`config.mk`:
```
export PLATFORM = asap7
export DESIGN_NAME = nicnac_fetch_unit_flat
export DESIGN_NICKNAME = d
export VERILOG_FILES = /design/src/rtl/nicnac_fetch_unit_pkg.sv /design/src/rtl/nicnac_fetch_unit_if.sv /design/src/rtl/nicnac_fetch_unit_queue.sv /design/src/rtl/nicnac_fetch_unit.sv /design/src/flat_wrapper.sv
export SDC_FILE = /design/constraint.sdc
export NUM_CORES = 1
export LEC_CHECK = 0
export CAP_MARGIN = 20
export CORE_MARGIN = 1.2
export CORE_UTILIZATION = 62
export CORNER = BC
export DETAILED_ROUTE_END_ITERATION = 8
export DONT_BUFFER_PORTS = 1
export GPL_ROUTABILITY_DRIVEN = 1
export PLACE_DENSITY = 0.88
export SYNTH_ARGS = -nofsm -noshare
export SYNTH_HDL_FRONTEND = slang
export SYNTH_SLANG_ARGS = --single-unit
```
`constraint.sdc`:
```
# times in ps, capacitances in fF
create_clock -name clk -period 524 [get_ports clk]
set_input_delay 78.6 -clock clk [delete_from_list [all_inputs] [get_ports clk]]
set_output_delay 78.6 -clock clk [all_outputs]
set_load 1 [all_outputs]
```
`src/rtl/nicnac_fetch_unit_pkg.sv`:
```
// Shared NICNAC16 types for the fetch stage: widths, word/address types,
// fetch FSM states and the prefetch queue entry.
package nicnac16_pkg;

  localparam int ADDR_W  = 8;
  localparam int INSTR_W = 16;

  typedef logic [ADDR_W-1:0]  addr_t;
  typedef logic [INSTR_W-1:0] instr_t;

  typedef enum logic [1:0] {
    RUN,
    HALT_DRAIN,
    HALTED_ST
  } fetch_state_e;

  typedef struct packed {
    instr_t instr;
    addr_t  pc;
  } fetch_entry_t;

  // PC arithmetic wraps modulo 2^ADDR_W with no carry out.
  function automatic addr_t nextPc(input addr_t pc);
    return pc + addr_t'(1);
  endfunction

endpackage

```
`src/rtl/nicnac_fetch_unit_if.sv`:
```
// ROM, decode, redirect and halt signals of the fetch stage.
// Perf counter signals exist only when NICNAC_FETCH_PERF_EN is defined.
interface nicnac_fetch_unit_if;
  import nicnac16_pkg::*;

  addr_t  romAddress;
  instr_t romValue;
  logic   instrValid;
  instr_t instr;
  addr_t  instrPc;
  logic   instrReady;
  logic   redirectValid;
  addr_t  redirectAddr;
  logic   halt;
  logic   halted;
`ifdef NICNAC_FETCH_PERF_EN
  logic [15:0] fetchCount;
  logic [7:0]  flushCount;

  modport master (
    output romAddress, instrValid, instr, instrPc, halted, fetchCount, flushCount,
    input  romValue, instrReady, redirectValid, redirectAddr, halt
  );
  modport slave (
    input  romAddress, instrValid, instr, instrPc, halted, fetchCount, flushCount,
    output romValue, instrReady, redirectValid, redirectAddr, halt
  );
`else
  modport master (
    output romAddress, instrValid, instr, instrPc, halted,
    input  romValue, instrReady, redirectValid, redirectAddr, halt
  );
  modport slave (
    input  romAddress, instrValid, instr, instrPc, halted,
    output romValue, instrReady, redirectValid, redirectAddr, halt
  );
`endif
endinterface

```
`src/rtl/nicnac_fetch_unit_queue.sv`:
```
// Small synchronous FIFO of fetch entries with push/pop/flush; flush wins
// over push. Also intended for reuse as the data-side buffer.
module nicnac_fetch_queue
  import nicnac16_pkg::*;
#(
  parameter int DEPTH = 2
) (
  input  logic         clk,
  input  logic         rst_n,
  input  logic         i_push,
  input  fetch_entry_t i_pushEntry,
  input  logic         i_pop,
  input  logic         i_flush,
  output fetch_entry_t o_head,
  output logic         o_full,
  output logic         o_empty
);

  localparam int PTR_W = $clog2(DEPTH);

  // Pointers carry one extra wrap bit to tell full from empty.
  logic [PTR_W:0] r_wrPtr;
  logic [PTR_W:0] r_rdPtr;
  fetch_entry_t   r_mem [DEPTH];
  logic           w_doPush;
  logic           w_doPop;

  assign o_empty  = (r_wrPtr == r_rdPtr);
  assign o_full   = (r_wrPtr[PTR_W] != r_rdPtr[PTR_W]) &&
                    (r_wrPtr[PTR_W-1:0] == r_rdPtr[PTR_W-1:0]);
  assign o_head   = r_mem[r_rdPtr[PTR_W-1:0]];
  assign w_doPop  = i_pop && !o_empty;
  assign w_doPush = i_push && (!o_full || w_doPop);

  always_ff @(posedge clk or negedge rst_n) begin
    if (!rst_n) begin
      r_wrPtr <= '0;
      r_rdPtr <= '0;
      for (int i = 0; i < DEPTH; i++) r_mem[i] <= '0;
    end else if (i_flush) begin
      r_wrPtr <= '0;
      r_rdPtr <= '0;
    end else begin
      if (w_doPush) begin
        r_mem[r_wrPtr[PTR_W-1:0]] <= i_pushEntry;
        r_wrPtr <= r_wrPtr + (PTR_W+1)'(1);
      end
      if (w_doPop) r_rdPtr <= r_rdPtr + (PTR_W+1)'(1);
    end
  end

endmodule

```
`src/rtl/nicnac_fetch_unit.sv`:
```
// NICNAC16 instruction fetch stage: PC, prefetch queue, redirect and halt.
// Optional perf counters are enabled by defining NICNAC_FETCH_PERF_EN.
module nicnac_fetch_unit
  import nicnac16_pkg::*;
#(
  parameter int    QUEUE_DEPTH  = 2,
  parameter addr_t RESET_VECTOR = 8'h00
) (
  input logic clk,
  input logic rst_n,
  nicnac_fetch_unit_if.master io_fetch
);

  fetch_state_e r_state;
  addr_t        r_pc;
  logic         r_halted;
  fetch_entry_t r_lastHead;
  fetch_entry_t w_head;
  fetch_entry_t w_pushEntry;
  logic         w_full;
  logic         w_empty;
  logic         w_pop;
  logic         w_push;
  logic         w_redirect;

  assign w_redirect  = io_fetch.redirectValid;
  assign w_pop       = !w_empty && io_fetch.instrReady;
  assign w_push      = (r_state == RUN) && !io_fetch.halt && !w_redirect && (!w_full || w_pop);
  assign w_pushEntry = '{instr: io_fetch.romValue, pc: r_pc};

  nicnac_fetch_queue #(.DEPTH(QUEUE_DEPTH)) u_queue (
    .clk        (clk),
    .rst_n      (rst_n),
    .i_push     (w_push),
    .i_pushEntry(w_pushEntry),
    .i_pop      (w_pop),
    .i_flush    (w_redirect),
    .o_head     (w_head),
    .o_full     (w_full),
    .o_empty    (w_empty)
  );

  always_ff @(posedge clk or negedge rst_n) begin
    if (!rst_n)          r_pc <= RESET_VECTOR;
    else if (w_redirect) r_pc <= io_fetch.redirectAddr;
    else if (w_push)     r_pc <= nextPc(r_pc);
  end

  // Drain is judged on the current occupancy, so HALTED asserts one edge after the last pop.
  always_ff @(posedge clk or negedge rst_n) begin
    if (!rst_n) begin
      r_state  <= RUN;
      r_halted <= 1'b0;
    end else begin
      case (r_state)
        RUN: if (io_fetch.halt) r_state <= HALT_DRAIN;
        HALT_DRAIN: begin
          if (!io_fetch.halt) begin
            r_state <= RUN;
          end else if (w_empty) begin
            r_state  <= HALTED_ST;
            r_halted <= 1'b1;
          end
        end
        HALTED_ST: begin
          if (!io_fetch.halt) begin
            r_state  <= RUN;
            r_halted <= 1'b0;
          end
        end
        default: begin
          r_state  <= RUN;
          r_halted <= 1'b0;
        end
      endcase
    end
  end

  // Keeps INSTR/INSTR_PC at the last head while the queue is empty.
  always_ff @(posedge clk or negedge rst_n) begin
    if (!rst_n)        r_lastHead <= '0;
    else if (!w_empty) r_lastHead <= w_head;
  end

  assign io_fetch.romAddress = r_pc;
  assign io_fetch.instrValid = !w_empty;
  assign io_fetch.instr      = w_empty ? r_lastHead.instr : w_head.instr;
  assign io_fetch.instrPc    = w_empty ? r_lastHead.pc    : w_head.pc;
  assign io_fetch.halted     = r_halted;

`ifdef NICNAC_FETCH_PERF_EN
  logic [15:0] r_fetchCount;
  logic [7:0]  r_flushCount;

  always_ff @(posedge clk or negedge rst_n) begin
    if (!rst_n) begin
      r_fetchCount <= '0;
      r_flushCount <= '0;
    end else begin
      if (w_push && (r_fetchCount != 16'hFFFF)) r_fetchCount <= r_fetchCount + 16'd1;
      if (w_redirect) r_flushCount <= r_flushCount + 8'd1;
    end
  end

  assign io_fetch.fetchCount = r_fetchCount;
  assign io_fetch.flushCount = r_flushCount;
`endif

endmodule
```
`src/flat_wrapper.sv`:
```
// flat-port wrapper written by rule: the top's interface ports become plain ports
module nicnac_fetch_unit_flat import nicnac16_pkg::*;
#(
  parameter int    QUEUE_DEPTH  = 2,
  parameter addr_t RESET_VECTOR = 8'h00
)
  (clk, rst_n, io_fetch_romAddress, io_fetch_instrValid, io_fetch_instr, io_fetch_instrPc, io_fetch_halted, io_fetch_romValue, io_fetch_instrReady, io_fetch_redirectValid, io_fetch_redirectAddr, io_fetch_halt);
  nicnac_fetch_unit_if io_fetch_i ();
  input logic clk;
  input logic rst_n;
  output wire logic [$bits(io_fetch_i.romAddress)-1:0] io_fetch_romAddress;
  output wire logic [$bits(io_fetch_i.instrValid)-1:0] io_fetch_instrValid;
  output wire logic [$bits(io_fetch_i.instr)-1:0] io_fetch_instr;
  output wire logic [$bits(io_fetch_i.instrPc)-1:0] io_fetch_instrPc;
  output wire logic [$bits(io_fetch_i.halted)-1:0] io_fetch_halted;
  input wire logic [$bits(io_fetch_i.romValue)-1:0] io_fetch_romValue;
  input wire logic [$bits(io_fetch_i.instrReady)-1:0] io_fetch_instrReady;
  input wire logic [$bits(io_fetch_i.redirectValid)-1:0] io_fetch_redirectValid;
  input wire logic [$bits(io_fetch_i.redirectAddr)-1:0] io_fetch_redirectAddr;
  input wire logic [$bits(io_fetch_i.halt)-1:0] io_fetch_halt;
  assign io_fetch_romAddress = io_fetch_i.romAddress;
  assign io_fetch_instrValid = io_fetch_i.instrValid;
  assign io_fetch_instr = io_fetch_i.instr;
  assign io_fetch_instrPc = io_fetch_i.instrPc;
  assign io_fetch_halted = io_fetch_i.halted;
  assign io_fetch_i.romValue = io_fetch_romValue;
  assign io_fetch_i.instrReady = io_fetch_instrReady;
  assign io_fetch_i.redirectValid = io_fetch_redirectValid;
  assign io_fetch_i.redirectAddr = io_fetch_redirectAddr;
  assign io_fetch_i.halt = io_fetch_halt;
  nicnac_fetch_unit #(.QUEUE_DEPTH(QUEUE_DEPTH), .RESET_VECTOR(RESET_VECTOR)) u_core (.clk(clk), .rst_n(rst_n), .io_fetch(io_fetch_i));
endmodule
```
`asap7_excerpts/config.mk`:
```
# Excerpt of asap7/config.mk
# The design's config.mk overrides what is set with ?=.
export DONT_USE_CELLS          = *x1p*_ASAP7* *xp*_ASAP7*
export DONT_USE_CELLS          += SDF* ICG*
export IO_PLACER_H             ?= M4
export IO_PLACER_V             ?= M5
export PLACE_DENSITY ?= 0.60
export MIN_ROUTING_LAYER       ?= M2
export MIN_CLK_ROUTING_LAYER   ?= M4
export MAX_ROUTING_LAYER       ?= M7
```
`asap7_excerpts/tech.lef`:
```
# Excerpt of asap7/lef/asap7_tech_1x_201209.lef
LAYER M1
  TYPE ROUTING ;
  DIRECTION VERTICAL ;
  PITCH 0.036 ;
  WIDTH 0.018 ;
END M1
LAYER M2
  TYPE ROUTING ;
  DIRECTION HORIZONTAL ;
  WIDTH 0.018 ;
  PITCH 0.045 0.036 ;
END M2
LAYER M3
  TYPE ROUTING ;
  DIRECTION VERTICAL ;
  PITCH 0.036 ;
  WIDTH 0.018 ;
END M3
LAYER M4
  TYPE ROUTING ;
  DIRECTION HORIZONTAL ;
  PITCH 0.048 ;
  WIDTH 0.024 ;
END M4
LAYER M5
  TYPE ROUTING ;
  DIRECTION VERTICAL ;
  PITCH 0.048 ;
  WIDTH 0.024 ;
END M5
LAYER M6
  TYPE ROUTING ;
  DIRECTION HORIZONTAL ;
  PITCH 0.064 ;
  WIDTH 0.032 ;
END M6
LAYER M7
  TYPE ROUTING ;
  DIRECTION VERTICAL ;
  PITCH 0.064 ;
  WIDTH 0.032 ;
  TYPE ROUTING ;
  DIRECTION VERTICAL ;
END M7
# Excerpt of asap7/lef/asap7sc7p5t_28_R_1x_220121a.lef
SITE asap7sc7p5t
  CLASS CORE ;
  SIZE 0.054 BY 0.270 ;
END asap7sc7p5t
```
`asap7_excerpts/setRC.tcl`:
```
# Excerpt of asap7/setRC.tcl
# Resistance in kohm and capacitance in fF, per um of wire. Final timing uses extracted values instead.
set_layer_rc -layer M2 -resistance 4.62311E-02 -capacitance 1.84542E-01
set_layer_rc -layer M3 -resistance 3.63251E-02 -capacitance 1.53955E-01
set_layer_rc -layer M4 -resistance 2.03083E-02 -capacitance 1.89434E-01
set_layer_rc -layer M5 -resistance 1.93005E-02 -capacitance 1.71593E-01
set_layer_rc -layer M6 -resistance 1.18619E-02 -capacitance 1.76146E-01
set_layer_rc -layer M7 -resistance 1.25311E-02 -capacitance 1.47030E-01
set_wire_rc -signal -resistance 3.23151E-02 -capacitance 1.73323E-01
set_wire_rc -clock -resistance 5.13971E-02 -capacitance 1.44549E-01
```
`asap7_excerpts/cells.lib`:
```
/* An excerpt, not the whole library; the values are those that the flow read. Cells: for some kinds
   of gate, the type with the most instances after synthesis of the first run. It also covers part
   of the worst setup path after layout of the first run. Some of that path's arcs have their delay
   table, with only the index points near the path's slews and loads. Of an arc's conditions, only
   those that set its delay on the path are kept. Units and nominal conditions, the same in each
   file, are given once. Everything else is left out. */
/* asap7/lib/NLDM/asap7sc7p5t_AO_RVT_FF_nldm_211120.lib.gz */
library (asap7sc7p5t_AO_RVT_FF_nldm_211120) {
  delay_model : table_lookup;
  capacitive_load_unit (1,ff);
  leakage_power_unit : "1pW";
  time_unit : "1ps";
  voltage_unit : "1V";
  input_threshold_pct_fall : 50;
  input_threshold_pct_rise : 50;
  nom_temperature : 0;
  nom_voltage : 0.77;
  output_threshold_pct_fall : 50;
  output_threshold_pct_rise : 50;
  slew_lower_threshold_pct_fall : 10;
  slew_lower_threshold_pct_rise : 10;
  slew_upper_threshold_pct_fall : 90;
  slew_upper_threshold_pct_rise : 90;
  operating_conditions (PVT_0P77V_0C) {
    process : 1;
    temperature : 0;
    voltage : 0.77;
  }
  lu_table_template (delay_template_7x7_x1) {
    variable_1 : input_net_transition;
    variable_2 : total_output_net_capacitance;
  }
  cell (AO21x1_ASAP7_75t_R) {
    area : 0.08748;
    leakage_power () {
      value : 82.0151;
    }
    pin (Y) {
      direction : output;
      function : "(A1 * A2) + (B)";
      max_capacitance : 46.08;
      timing () {
        related_pin : "B";
        timing_sense : positive_unate;
        timing_type : combinational;
        when : "(!A1 * A2)";
        cell_fall (delay_template_7x7_x1) {
          index_1 ("5, 10, 20");
          index_2 ("0.72, 1.44, 2.88");
          values ( \
            "14.9859, 17.1689, 20.9613", \
            "16.1007, 18.2854, 22.0666", \
            "18.1893, 20.3957, 24.1997" \
          );
        }
      }
    }
    pin (A1) {
      direction : input;
      capacitance : 0.620008;
    }
    pin (A2) {
      direction : input;
      capacitance : 0.634173;
    }
    pin (B) {
      direction : input;
      capacitance : 0.634463;
    }
  }
}
/* asap7/lib/NLDM/asap7sc7p5t_INVBUF_RVT_FF_nldm_220122.lib.gz */
library (asap7sc7p5t_INVBUF_RVT_FF_nldm_211120) {
  lu_table_template (delay_template_7x7_x1) {
    variable_1 : input_net_transition;
    variable_2 : total_output_net_capacitance;
  }
  cell (INVx1_ASAP7_75t_R) {
    area : 0.04374;
    leakage_power () {
      value : 32.6162;
    }
    pin (Y) {
      direction : output;
      function : "!A";
      max_capacitance : 46.08;
    }
    pin (A) {
      direction : input;
      capacitance : 0.683716;
    }
  }
  cell (INVx4_ASAP7_75t_R) {
    area : 0.08748;
    pin (Y) {
      direction : output;
      function : "!A";
      max_capacitance : 184.32;
      timing () {
        related_pin : "A";
        timing_sense : negative_unate;
        timing_type : combinational;
        cell_fall (delay_template_7x7_x1) {
          index_1 ("40, 80");
          index_2 ("11.52, 23.04");
          values ( \
            "18.5092, 27.2137", \
            "23.7121, 35.4565" \
          );
        }
      }
    }
    pin (A) {
      direction : input;
      capacitance : 2.5933;
    }
  }
}
/* asap7/lib/NLDM/asap7sc7p5t_OA_RVT_FF_nldm_211120.lib.gz */
library (asap7sc7p5t_OA_RVT_FF_nldm_211120) {
  lu_table_template (delay_template_7x7_x1) {
    variable_1 : input_net_transition;
    variable_2 : total_output_net_capacitance;
  }
  cell (OA211x2_ASAP7_75t_R) {
    area : 0.11664;
    leakage_power () {
      value : 109.87;
    }
    pin (Y) {
      direction : output;
      function : "(A1 * B * C) + (A2 * B * C)";
      max_capacitance : 92.16;
      timing () {
        related_pin : "B";
        timing_sense : positive_unate;
        timing_type : combinational;
        when : "(A1 * A2 * C)";
        cell_fall (delay_template_7x7_x1) {
          index_1 ("40, 80, 160");
          index_2 ("1.44, 2.88");
          values ( \
            "37.2423, 40.0897", \
            "48.6831, 51.7503", \
            "65.2794, 68.6959" \
          );
        }
      }
    }
    pin (A1) {
      direction : input;
      capacitance : 0.541166;
    }
    pin (A2) {
      direction : input;
      capacitance : 0.570419;
    }
    pin (B) {
      direction : input;
      capacitance : 0.437017;
    }
    pin (C) {
      direction : input;
      capacitance : 0.447261;
    }
  }
}
/* asap7/lib/NLDM/asap7sc7p5t_SIMPLE_RVT_FF_nldm_211120.lib.gz */
library (asap7sc7p5t_SIMPLE_RVT_FF_nldm_250407) {
  lu_table_template (delay_template_7x7) {
    variable_1 : input_net_transition;
    variable_2 : total_output_net_capacitance;
  }
  cell (AND2x4_ASAP7_75t_R) {
    area : 0.1458;
    pin (Y) {
      direction : output;
      function : "(A * B)";
      max_capacitance : 184.32;
      timing () {
        related_pin : "A";
        timing_sense : positive_unate;
        timing_type : combinational;
        cell_rise (delay_template_7x7) {
          index_1 ("20, 40, 80");
          index_2 ("11.52, 23.04, 46.08");
          values ( \
            "23.6948, 31.6259, 47.0055", \
            "26.2379, 34.2473, 49.6735", \
            "29.6168, 37.6645, 53.1453" \
          );
        }
      }
    }
    pin (A) {
      direction : input;
      capacitance : 1.12829;
    }
    pin (B) {
      direction : input;
      capacitance : 1.0873;
    }
  }
  cell (OR3x1_ASAP7_75t_R) {
    area : 0.08748;
    cell_leakage_power : 72.8067;
    leakage_power () {
      value : 72.8067;
    }
    pin (Y) {
      direction : output;
      function : "(A) + (B) + (C)";
      max_capacitance : 46.08;
    }
    pin (A) {
      direction : input;
      capacitance : 0.653695;
    }
    pin (B) {
      direction : input;
      capacitance : 0.613187;
    }
    pin (C) {
      direction : input;
      capacitance : 0.646268;
    }
  }
  cell (XNOR2x1_ASAP7_75t_R) {
    area : 0.17496;
    pin (Y) {
      direction : output;
      function : "(A * B) + (!A * !B)";
      max_capacitance : 46.08;
      timing () {
        related_pin : "B";
        timing_sense : positive_unate;
        timing_type : combinational;
        when : "A";
        cell_rise (delay_template_7x7) {
          index_1 ("40, 80, 160");
          index_2 ("0.72, 1.44, 2.88, 5.76");
          values ( \
            "19.5197, 21.0044, 23.5344, 27.9265", \
            "23.2016, 24.7284, 27.3424, 31.7906", \
            "27.9449, 29.6063, 32.3423, 36.9622" \
          );
        }
      }
    }
    pin (A) {
      direction : input;
      capacitance : 1.68122;
    }
    pin (B) {
      direction : input;
      capacitance : 1.69924;
    }
  }
}
/* asap7/lib/NLDM/asap7sc7p5t_SEQ_RVT_FF_nldm_220123.lib */
library (asap7sc7p5t_SEQ_RVT_FF_nldm_220123) {
  cell (DFFASRHQNx1_ASAP7_75t_R) {
    area : 0.37908;
    leakage_power () {
      value : 190.671;
    }
    pin (QN) {
      direction : output;
      function : "IQN";
      max_capacitance : 46.08;
    }
    pin (CLK) {
      direction : input;
      capacitance : 0.503152;
    }
    pin (D) {
      direction : input;
      capacitance : 0.623429;
    }
    pin (RESETN) {
      direction : input;
      capacitance : 0.802909;
    }
    pin (SETN) {
      direction : input;
      capacitance : 1.16446;
    }
    ff (IQN,IQNN) {
      clear : "!SETN";
      clocked_on : "CLK";
      next_state : "!D";
      preset : "!RESETN";
    }
  }
}
```
# Word-level counts from Yosys, hierarchy flattened
# Index checks and enable logic that the tools add are counted.
[word_totals]
regBits = 87
input_bits = 29
out_inout_bits = 34
wordCells = 75
[op_classes]
add_sub_neg = 3
n_lt_le_gt_ge = 3
n_eq_ne = 10
mux = 23
bitwise = 4
reduce_logical = 21
[op_table]
columns = ["operator", "count"]
rows = [
  ["$mux 24", 4],
  ["$bwmux 48", 1],
  ["$demux 24 s1", 1],
  ["$mux 8", 3],
  ["$mux 16", 1],
  ["$mux 2", 8],
  ["$add 8x1->8 const B", 1],
  ["$logic_and 1x1->1", 8],
  ["$ne 2x2->1 const B", 3],
  ["$pmux 2 s3", 1],
  ["$reduce_bool 2->1", 3],
  ["$add 2x1->2 const B", 2],
  ["$ge 2x2->1 const B", 2],
  ["$logic_not 1->1", 4],
  ["$not 1->2", 2],
  ["$reduce_and 4->1", 1],
  ["$mux 1", 3],
  ["$ne 3x2->1 const B", 1],
  ["$pmux 1 s3", 1],
  ["$reduce_and 3->1", 1],
  ["$eq 2x1->1 const B", 1],
  ["$eq 2x2->1", 1],
  ["$eq 2x2->1 const B", 1],
  ["$logic_not 2->1", 1],
  ["other kinds (7)", 9],
]

# Depth between registers and ports, before layout
# Gate-level depths: netlist of the first run.
[depth]
depth_word = 8
ltp_mapped = 7
depth_no_buf = 5

# Hierarchy
# Synthesis of the first run repeated with hierarchy kept, for this count alone.
[unflattened]
hier_cells = 411
area_unflattened_um2 = 65.843
[modules_own_cells]
columns = ["module", "n_inst", "cells_each", "area_each_um2", "seq_area_each_um2"]
rows = [
  ["nicnac_fetch_queue", 1, 251, 39.439, 19.712],
  ["nicnac_fetch_unit", 1, 160, 26.404, 13.268],
]

# Least setup slack after synthesis of the first run
# No wires, ideal clock.
[synth_path]
path_kind = "reg-to-output"
start = "register u_core.u_queue.r_wrPtr[1]"
end = "output io_fetch_instrPc[4]"
arrival_time_ps = 162.8
required_ps = 445.4
setup_slack_ps = 282.6
stages_incl_launch_ff = 7
path_buffers = 1
path_cell_list = "DFFASRHQNx1 -> XNOR2x2 -> AND2x4 -> INVx4 -> BUFx6f -> OA211x2 -> AO21x1"
[synth_between]
elab_chain_len = 2
[synth_rtl]
columns = ["element", "line_no", "rtl"]
rows = [
  ["start, declared", "nicnac_fetch_unit_queue.sv:22", "logic [PTR_W:0] r_wrPtr;"],
  ["start signal, assigned", "nicnac_fetch_unit_queue.sv:46", "r_wrPtr <= r_wrPtr + (PTR_W+1)'(1);"],
  ["$eq 2x2->1", "nicnac_fetch_unit_queue.sv:28", "assign o_empty = (r_wrPtr == r_rdPtr);"],
  ["$mux 8", "nicnac_fetch_unit.sv:88", "assign io_fetch.instrPc = w_empty ? r_lastHead.pc : w_head.pc;"],
  ["end, declared", "flat_wrapper.sv:14", "output wire logic [$bits(io_fetch_i.instrPc)-1:0] io_fetch_instrPc;"],
]
# No other way between the ends.

# Worst setup path in the final report of the first run
[layout_path]
start = "register u_core.u_queue.r_wrPtr[0]"
end = "output io_fetch_instr[15]"
[layout_between]
elab_chain_len = 2
[layout_rtl]
columns = ["element", "line_no", "rtl"]
rows = [
  ["$eq 2x2->1", "nicnac_fetch_unit_queue.sv:28", ""],
  ["$mux 16", "nicnac_fetch_unit.sv:87", "assign io_fetch.instr = w_empty ? r_lastHead.instr : w_head.instr;"],
  ["end, declared", "flat_wrapper.sv:13", "output wire logic [$bits(io_fetch_i.instr)-1:0] io_fetch_instr;"],
]
# No other way between the ends.

# Use of the excerpt's cells after synthesis of the first run
[synth_cell_usage]
columns = ["cell_type", "count", "total_area_um2"]
rows = [
  ["DFFASRHQNx1", 87, 32.980],
  ["INVx1", 65, 2.843],
  ["AO21x1", 35, 3.062],
  ["OR3x1", 30, 2.624],
  ["OA211x2", 28, 3.266],
  ["AND2x4", 2, 0.292],
  ["XNOR2x1", 1, 0.175],
  ["INVx4", 1, 0.087],
  ["other types (33)", 185, 20.674],
  ["all cells", 434, 66.004],
]

# Slew, load and delay along the final worst setup path of the first run
# Extracted parasitics: loads include the wires, and delays are computed at the effective capacitance, not at the whole load.
[layout_path_start]
path_kind = "reg-to-output"
launch_clock_arrival_ps = 47.1
[layout_path_arcs]
columns = ["cell_type", "arc", "edges", "wire_delay_in_ps", "in_slew_ps", "fanout", "load_fF", "arc_delay_ps", "out_arrival_ps"]
rows = [
  ["DFFASRHQNx1", "CLK to QN", "rise to rise", 0.0, 27.8, 7, 7.72, 67.2, 114.3],
  ["XNOR2x1", "B to Y", "rise to rise", 0.3, 56.5, 3, 2.64, 24.6, 139.3],
  ["AND2x4", "A to Y", "rise to rise", 0.1, 28.2, 26, 23.58, 25.9, 165.3],
  ["INVx4", "A to Y", "rise to fall", 15.5, 62.8, 26, 17.54, 24.0, 204.8],
  ["OA211x2", "B to Y", "fall to fall", 4.5, 43.4, 1, 1.39, 38.1, 247.4],
  ["AO21x1", "B to Y", "fall to fall", 0.2, 13.0, 2, 2.07, 20.5, 268.1],
]
[layout_capture]
arrival_time_ps = 268.3
required_ps = 445.4
setup_slack_ps = 177.1

==> metrics.md, run 1 <==
| Metric | Value |
|---|---|
| Outcome | finished clean |
| PwrDens | around 16000 nW/um2 |
| Post-Place Worst Slack | roughly 230 ps |
| Die width | 12.7 um |
| M3 wire length | around 570 um |
| CP max stage delay | around 67 ps |
| IO Pins | 63 |
| Post_cts resized | 0 |
| Max stage delay cell, worst path | DFFASRHQNx1 |
| Sequential area share after synthesis | 0.500 |
| Postcts setup bufs | 0 |
| Layout area overhead | 5.63% |
| Setup crit start kind | flop |
| Initial core utilization | 0.644 |
| Drt pass-1 iters | 4 |
| WL M4 | 190 um |
| Die height | 12.7 um |
| Synth Flop Type | DFFASRHQNx1 |
| Minimum clock period | ~350 ps |
| Mapped Cells | 434 |
| Diode count | 0 |
| Setup_tns | 0 ps |
| Vias post-DR | ~4200 |
| Synth Cell Area | between 60 and 70 um2 |
| Final setup vio count | 0 |
| Iter 0 DRT Violations | 120 |
| Mean routed wirelength per cell | approximately 2.1 um |
| R2R setup slack | 216 ps |
| CP required | roughly 450 ps |
| DRT M2 WL | 382 um |
| Top delay family on crit path | flip-flops |
| GRT overflow | 0 |
| WL final | about 1200 um |
| Core footprint | ~100 um2 |
| Largest net degree at the start of global routing | ~90 |
| VDD IR-drop max | between 6000 and 7000 uV |
| Clock skew | 3.95 ps |
| Skew-Pair Late Insertion Delay | about 48 ps |
| Ys async rst share | 1.00 |
| Maxcap violations | 0 |
| WHS | between 9 and 10 ps |
| RSZ-0062 raised after global routing | false |
| Post-DP HPWL | approximately 830 um |
| Placed instance area | 68.3 um2 |
| Total Routing Usage GR | 0.0928 |
| Leakage | 29.1 nW |
| CTS Hold Bufs | 0 |
| # DRC | 0 |
| TritonCTS clock tree | built |
| Final period utilization | 0.662 |
| Worst-path clk slew | just under 30 ps |
| Port bufs | 0 |
| CP Data Arrival Time | between 200 and 300 ps |
| CP Class | reg -> out |
| Buf/Inv on CP | 1 |
| Clk buf depth | 2 |
| Synth Warn # | 1 |
| Via-per-instance ratio | approximately 7.3 |
| Setup crit end kind | primary output |
| CP Max Fanout | 26 |
| Worst-margin pin slew | around 190 ps |
| Achievable frequency | between 2000 and 3000 MHz |
| Hold Path Class | in -> async |
| Avg Cell Area, Syn | 0.152 um2 |
| CTS buffer count | 9 |
| Routability cong. | approximately 0.54 |
| Row count | 37 |
| Ratio of cells with drive above 1 in the final layout | 0.219 |
| CTS root buf | BUFx2 |
| Nets | between 500 and 600 |
| Antenna-violating nets left | 0 |
| H-tree Lvls | 3 |
| CP cell instances | XNOR2x1 -> AND2x4 -> INVx4 -> OA211x2 -> AO21x1 |
| CTS sink cnt | just under 90 |
| Synth Register Bits | 87 |
| Synth cell types | between 40 and 50 |
| Die ar. | between 150 and 200 um2 |
| First-pass GRT wire length | between 1500 and 2000 um |
| Final worst slack | between 150 and 200 ps |
| Max-slew violations | 0 |
| Final Hold Fails | 0 |
| Vias in the first global route | ~3900 |
| Max-slew headroom | 0.394 |
| Fin area | between 60 and 70 um2 |
==> area by class of cell <==
class	count	area [um2]
tap	74	2.16
clock buffer	13	1.27
sequential	87	33.0
tie	87	3.81
fill	474	32.8
inverter	66	2.93
timing repair buffer	2	0.175
clock inverter	2	0.160
multi-input combinational	246	26.2
==> Yosys cell counts (2+ instances only) <==
cell type     n  share of area
AND2x4        2         0.0044
BUFx4f        2         0.0035
AO31x2        7          0.025
INVx1        65          0.043
NOR2x1        6         0.0080
AND2x2        8          0.011
OA211x2      28          0.049
OA21x2       26          0.040
OAI21x1       2         0.0035
OR4x1         3         0.0046
NAND2x1      27          0.036
DFFASRHQNx1  87           0.50
AOI21x1      24          0.042
AND3x1       13          0.017
OR3x1        30          0.040
BUFx6f       13          0.029
AO21x1       35          0.046
BUFx3         7         0.0093
AO21x2       10          0.015
OR2x2         2         0.0027
BUFx2        11          0.012
OR5x1         6          0.011
XNOR2x2       2         0.0049
==> cells by family after synthesis <==
group           after synthesis  synth area share
compound gates              136             0.233
flops                        87             0.500
buf+inv                     100             0.102
simple gates                105             0.152
other cells                   1          0.000663
xor+xnor                      5            0.0126
==> sequential cells by signal (all words and copies together) (netlist names) <==
name / cells
u_core.io_fetch.halted: 1
u_core.io_fetch.romAddress: 8
u_core.r_lastHead: 24
u_core.r_state: 2
u_core.u_queue.r_mem: 48
u_core.u_queue.r_rdPtr: 2
u_core.u_queue.r_wrPtr: 2
==> power by group <==
group          internal (mW)  total [mW]  switching [mW]
clock                 0.0559       0.137          0.0810
combinational          0.240       0.500           0.260
sequential             0.417       0.490          0.0728
==> through the flow <==
step	utilization	total power, mW	cells
2_1_floorplan	-	0.986	520
3_3_place_gp	0.666	0.987	562
5_1_grt	0.680	1.17	577
6_report	0.680	1.13	577
3_5_place_dp	0.666	0.998	562
4_1_cts	0.680	1.13	577
==> worst paths after layout <==
check | from | end | cells after the start
max | u_core.u_queue.r_wrPtr[0] | io_fetch_instr[15] | 5
min | rst_n | u_core.u_queue.r_mem[27] | 0
max reg2reg | u_core.u_queue.r_wrPtr[0] | u_core.u_queue.r_mem[18] | 4
min reg2reg | u_core.u_queue.r_mem[24] | u_core.u_queue.r_mem[24] | 1
max in group asynchronous | rst_n | u_core.r_lastHead[0] | 0
min in group clk | io_fetch_redirectValid | u_core.u_queue.r_rdPtr[0] | 1
==> cell usage in the layout, fill, tap and decap left out, drive strengths merged <==
master     count
OA211         28
TIEHI         87
AO31           7
XNOR2          3
BUF           15
NAND2         28
OR5            6
AO221          1
AOI221         1
OAI21          2
AND2          10
OR3           30
AOI21         24
XOR2           2
NOR2           7
AND3          14
AND4           1
DFFASRHQN     87
NOR3           1
AND5           2
AOI211         1
INV           68
OA31           1
OR4            4
OA21          26
AO21          45
OR2            2
==> layer usage <==
metal	share of wire	GRT usage
M2	0.32	0.212
M7	0	0
M5	0.048	0.0310
M3	0.47	0.174
M6	0	0
M4	0.16	0.0445
==> worst register-to-register path, stage by stage (launching register included) <==
cell and delay (ps):
DFFASRHQNx1 67, XNOR2x1 25, AND3x1 98, NOR2x2 77
OA21x2 38
Note: power is estimated with default switching activity, not from simulation.
==> inputs of run 2 (changes only) <==
- clock period: 524 -> 340 ps (I/O delays scaled with it)
==> metrics.md, run 2 (synthesis results as in run 1) <==
| Metric | Value |
|---|---|
| Outcome | finished clean |
| Post-Place Worst Slack | 88.6 ps (-137 ps) |
| Post-route insts no fill | 602 (+4.3%) |
| Worst-margin pin slew | 182 ps (-11.6 ps) |
| Clock skew | 4.64 ps (+0.686 ps) |
| Final setup vio count | 0 (unchanged) |
| Max reg flops | 48 (unchanged) |
| Nets | 552 (+4.5%) |
| Max-slew headroom | 0.430 (+0.0361) |
| # DRC | 0 (unchanged) |
| Core footprint | 102 um2 (unchanged) |
| CTS root buf | BUFx2 |
| Largest net degree at the start of global routing | 88 (unchanged) |
| Top delay family on crit path | flip-flops |
| CP max stage delay | 68 ps (about the same) |
| Hold Path Class | in -> reg |
| Port bufs | 0 (unchanged) |
| Max-slew violations | 0 (unchanged) |
| Routability cong. | 0.546 (+0.76%) |
| Drt pass-1 iters | 3 (-1) |
| Row count | 37 (unchanged) |
| GRT overflow | 0 (unchanged) |
| Setup crit end kind | primary output |
| Vias post-DR | 4338 (+3.2%) |
| Via-per-instance ratio | 7.21 (-1.1%) |
| DRT M2 WL | 387 um (+1.3%) |
| CP cell instances | XNOR2x1 -> AND2x4 -> INVx4 -> OA211x2 -> AO21x1 |
| Final period utilization | 0.907 |
| Fillers | 464 (-2.1%) |
| Worst r2r src | u_core.u_queue.r_wrPtr[0] |
| RSZ-0062 raised after global routing | false |
| Iter 0 DRT Violations | 224 (+87%) |
| VDD IR-drop max | 8830 uV (+36%) |
| WL M4 | 207 um (+8.9%) |
| Final worst slack | 31.7 ps (-145 ps) |
| Worst-path clk slew | 31 ps (+2 ps) |
| Die height | 12.7 um (unchanged) |
| Setup_tns | 0 ps (unchanged) |
| CTS buffer count | 9 (unchanged) |
| CP Data Arrival Time | 257 ps (-11 ps) |
| TritonCTS clock tree | built |
| Total Routing Usage GR | 0.0948 (+0.00196) |
| Buf/Inv on CP | 1 (unchanged) |
| Clk buf depth | 2 (unchanged) |
| Skew-Pair Late Insertion Delay | 50 ps (+2 ps) |
| CTS sink cnt | 87 (unchanged) |
| Max stage delay cell, worst path | DFFASRHQNx1 |
| CP Class | reg -> out |
| Vias in the first global route | 3882 (+0.57%) |
| WL final | 1250 um (+4.3%) |
| M3 wire length | 598 um (+5.3%) |
| Commonest non-fill, non-tap cells in the layout | DFFASRHQNx1 (87), TIEHIx1 (87), INVx1 (65) |
| Minimum clock period | roughly 300 ps |
| CP Max Fanout | 26 (unchanged) |
| Mean routed wirelength per cell | 2.08 um (about the same) |
| H-tree Lvls | 3 (unchanged) |
| Worst min-delay path startpoint | io_fetch_redirectValid |
| Antenna-violating nets left | 0 (unchanged) |
| Initial core utilization | 0.644 (unchanged) |
| Ratio of cells with drive above 1 in the final layout | 0.256 (+0.0370) |
| Post-DP HPWL | 855 um (+2.7%) |
| Setup crit start kind | flop |
| Worst setup path startpoint | u_core.u_queue.r_wrPtr[0] |
| PwrDens | 24700 nW/um2 (+53%) |
| Die ar. | 162 um2 (unchanged) |
| Final Hold Fails | 0 (unchanged) |
| Layout area overhead | 8.81% |
| First-pass GRT wire length | 1990 um (+1.1%) |
| WHS | 4.67 ps (-5.07 ps) |
| CP required | 289 ps (-156 ps) |
| IO Pins | 63 (unchanged) |
| Cell Count Post-Placement | 564 (+0.36%) |
| Leakage | 30.6 nW (+5.2%) |
| Largest register by flop count | u_core.u_queue.r_mem |
| Achievable frequency | 3240 MHz |
| Die width | 12.7 um (unchanged) |
| Maxcap violations | 0 (unchanged) |
| Diode count | 0 (unchanged) |
run 2: cell types whose count changed in the layout (fill, tap and decap cells not counted), sizes merged:
cell	before	now
INV	68	69
BUF	15	39
run 2: final cells by class:
cell class              count  area, um2  share of cell area
tie cells                  87       3.81              0.0530
multi-input cells         246       26.2               0.365
flip-flops and latches     87       33.0               0.459
clock inverters             3      0.277             0.00386
inverters                  66       2.93              0.0408
well taps                  74       2.16              0.0300
repair buffers             26       2.06              0.0286
clock buffers              13       1.37              0.0191
run 2: layer usage:
metal,vias up,GRT usage,share of wire
M1,1547,-,-
M5,2,0.0370,0.046
M2,2351,0.212,0.31
M3,374,0.180,0.48
M6,0,0,0
M7,-,0,0
M4,64,0.0413,0.17
run 2: repair_timing:
item,in CTS,in global routing
hold buffers,17,5
setup buffers,0,0
hold endpoints to repair,104,6
run 2: power by group:
part | leakage (nW) | switching, mW | total (mW) | internal [mW]
Sequential | 10.2 | 0.112 | 0.755 | 0.643
Clock | 1.26 | 0.134 | 0.233 | 0.0993
Combinational | 19.1 | 0.412 | 0.787 | 0.375
Total | 30.6 | 0.658 | 1.78 | 1.12
run 2: worst paths after layout:
| kind | end | slack (ps) | cells after the start |
|---|---|---|---|
| worst min-delay path | u_core.u_queue.r_wrPtr[1] | 5 | 2 |
| worst max register to register | u_core.u_queue.r_mem[19] | 82 | 5 |
| max in group asynchronous | u_core.r_lastHead[0] | 267 | 2 |
| worst max-delay path | io_fetch_instr[5] | 32 | 5 |
| min in group asynchronous | u_core.r_lastHead[3] | 12 | 2 |
| worst min register to register | u_core.u_queue.r_mem[27] | 41 | 1 |
run 2: worst reg2reg max path: stages (launching register included):
cell         delay [ps]
DFFASRHQNx1          68
XNOR2x1              25
AND3x1               41
BUFx3                41
NOR2x2               45
OA21x2               36
run 2: per-stage QoR:
step,utilization,area (um2),total power [mW]
finish,0.701,71.8,1.78
global route,0.701,71.8,1.83
CTS,0.697,71.5,1.77
detailed placement,0.668,68.5,1.54
global placement,0.668,68.5,1.52
floorplan,-,69.8,1.52
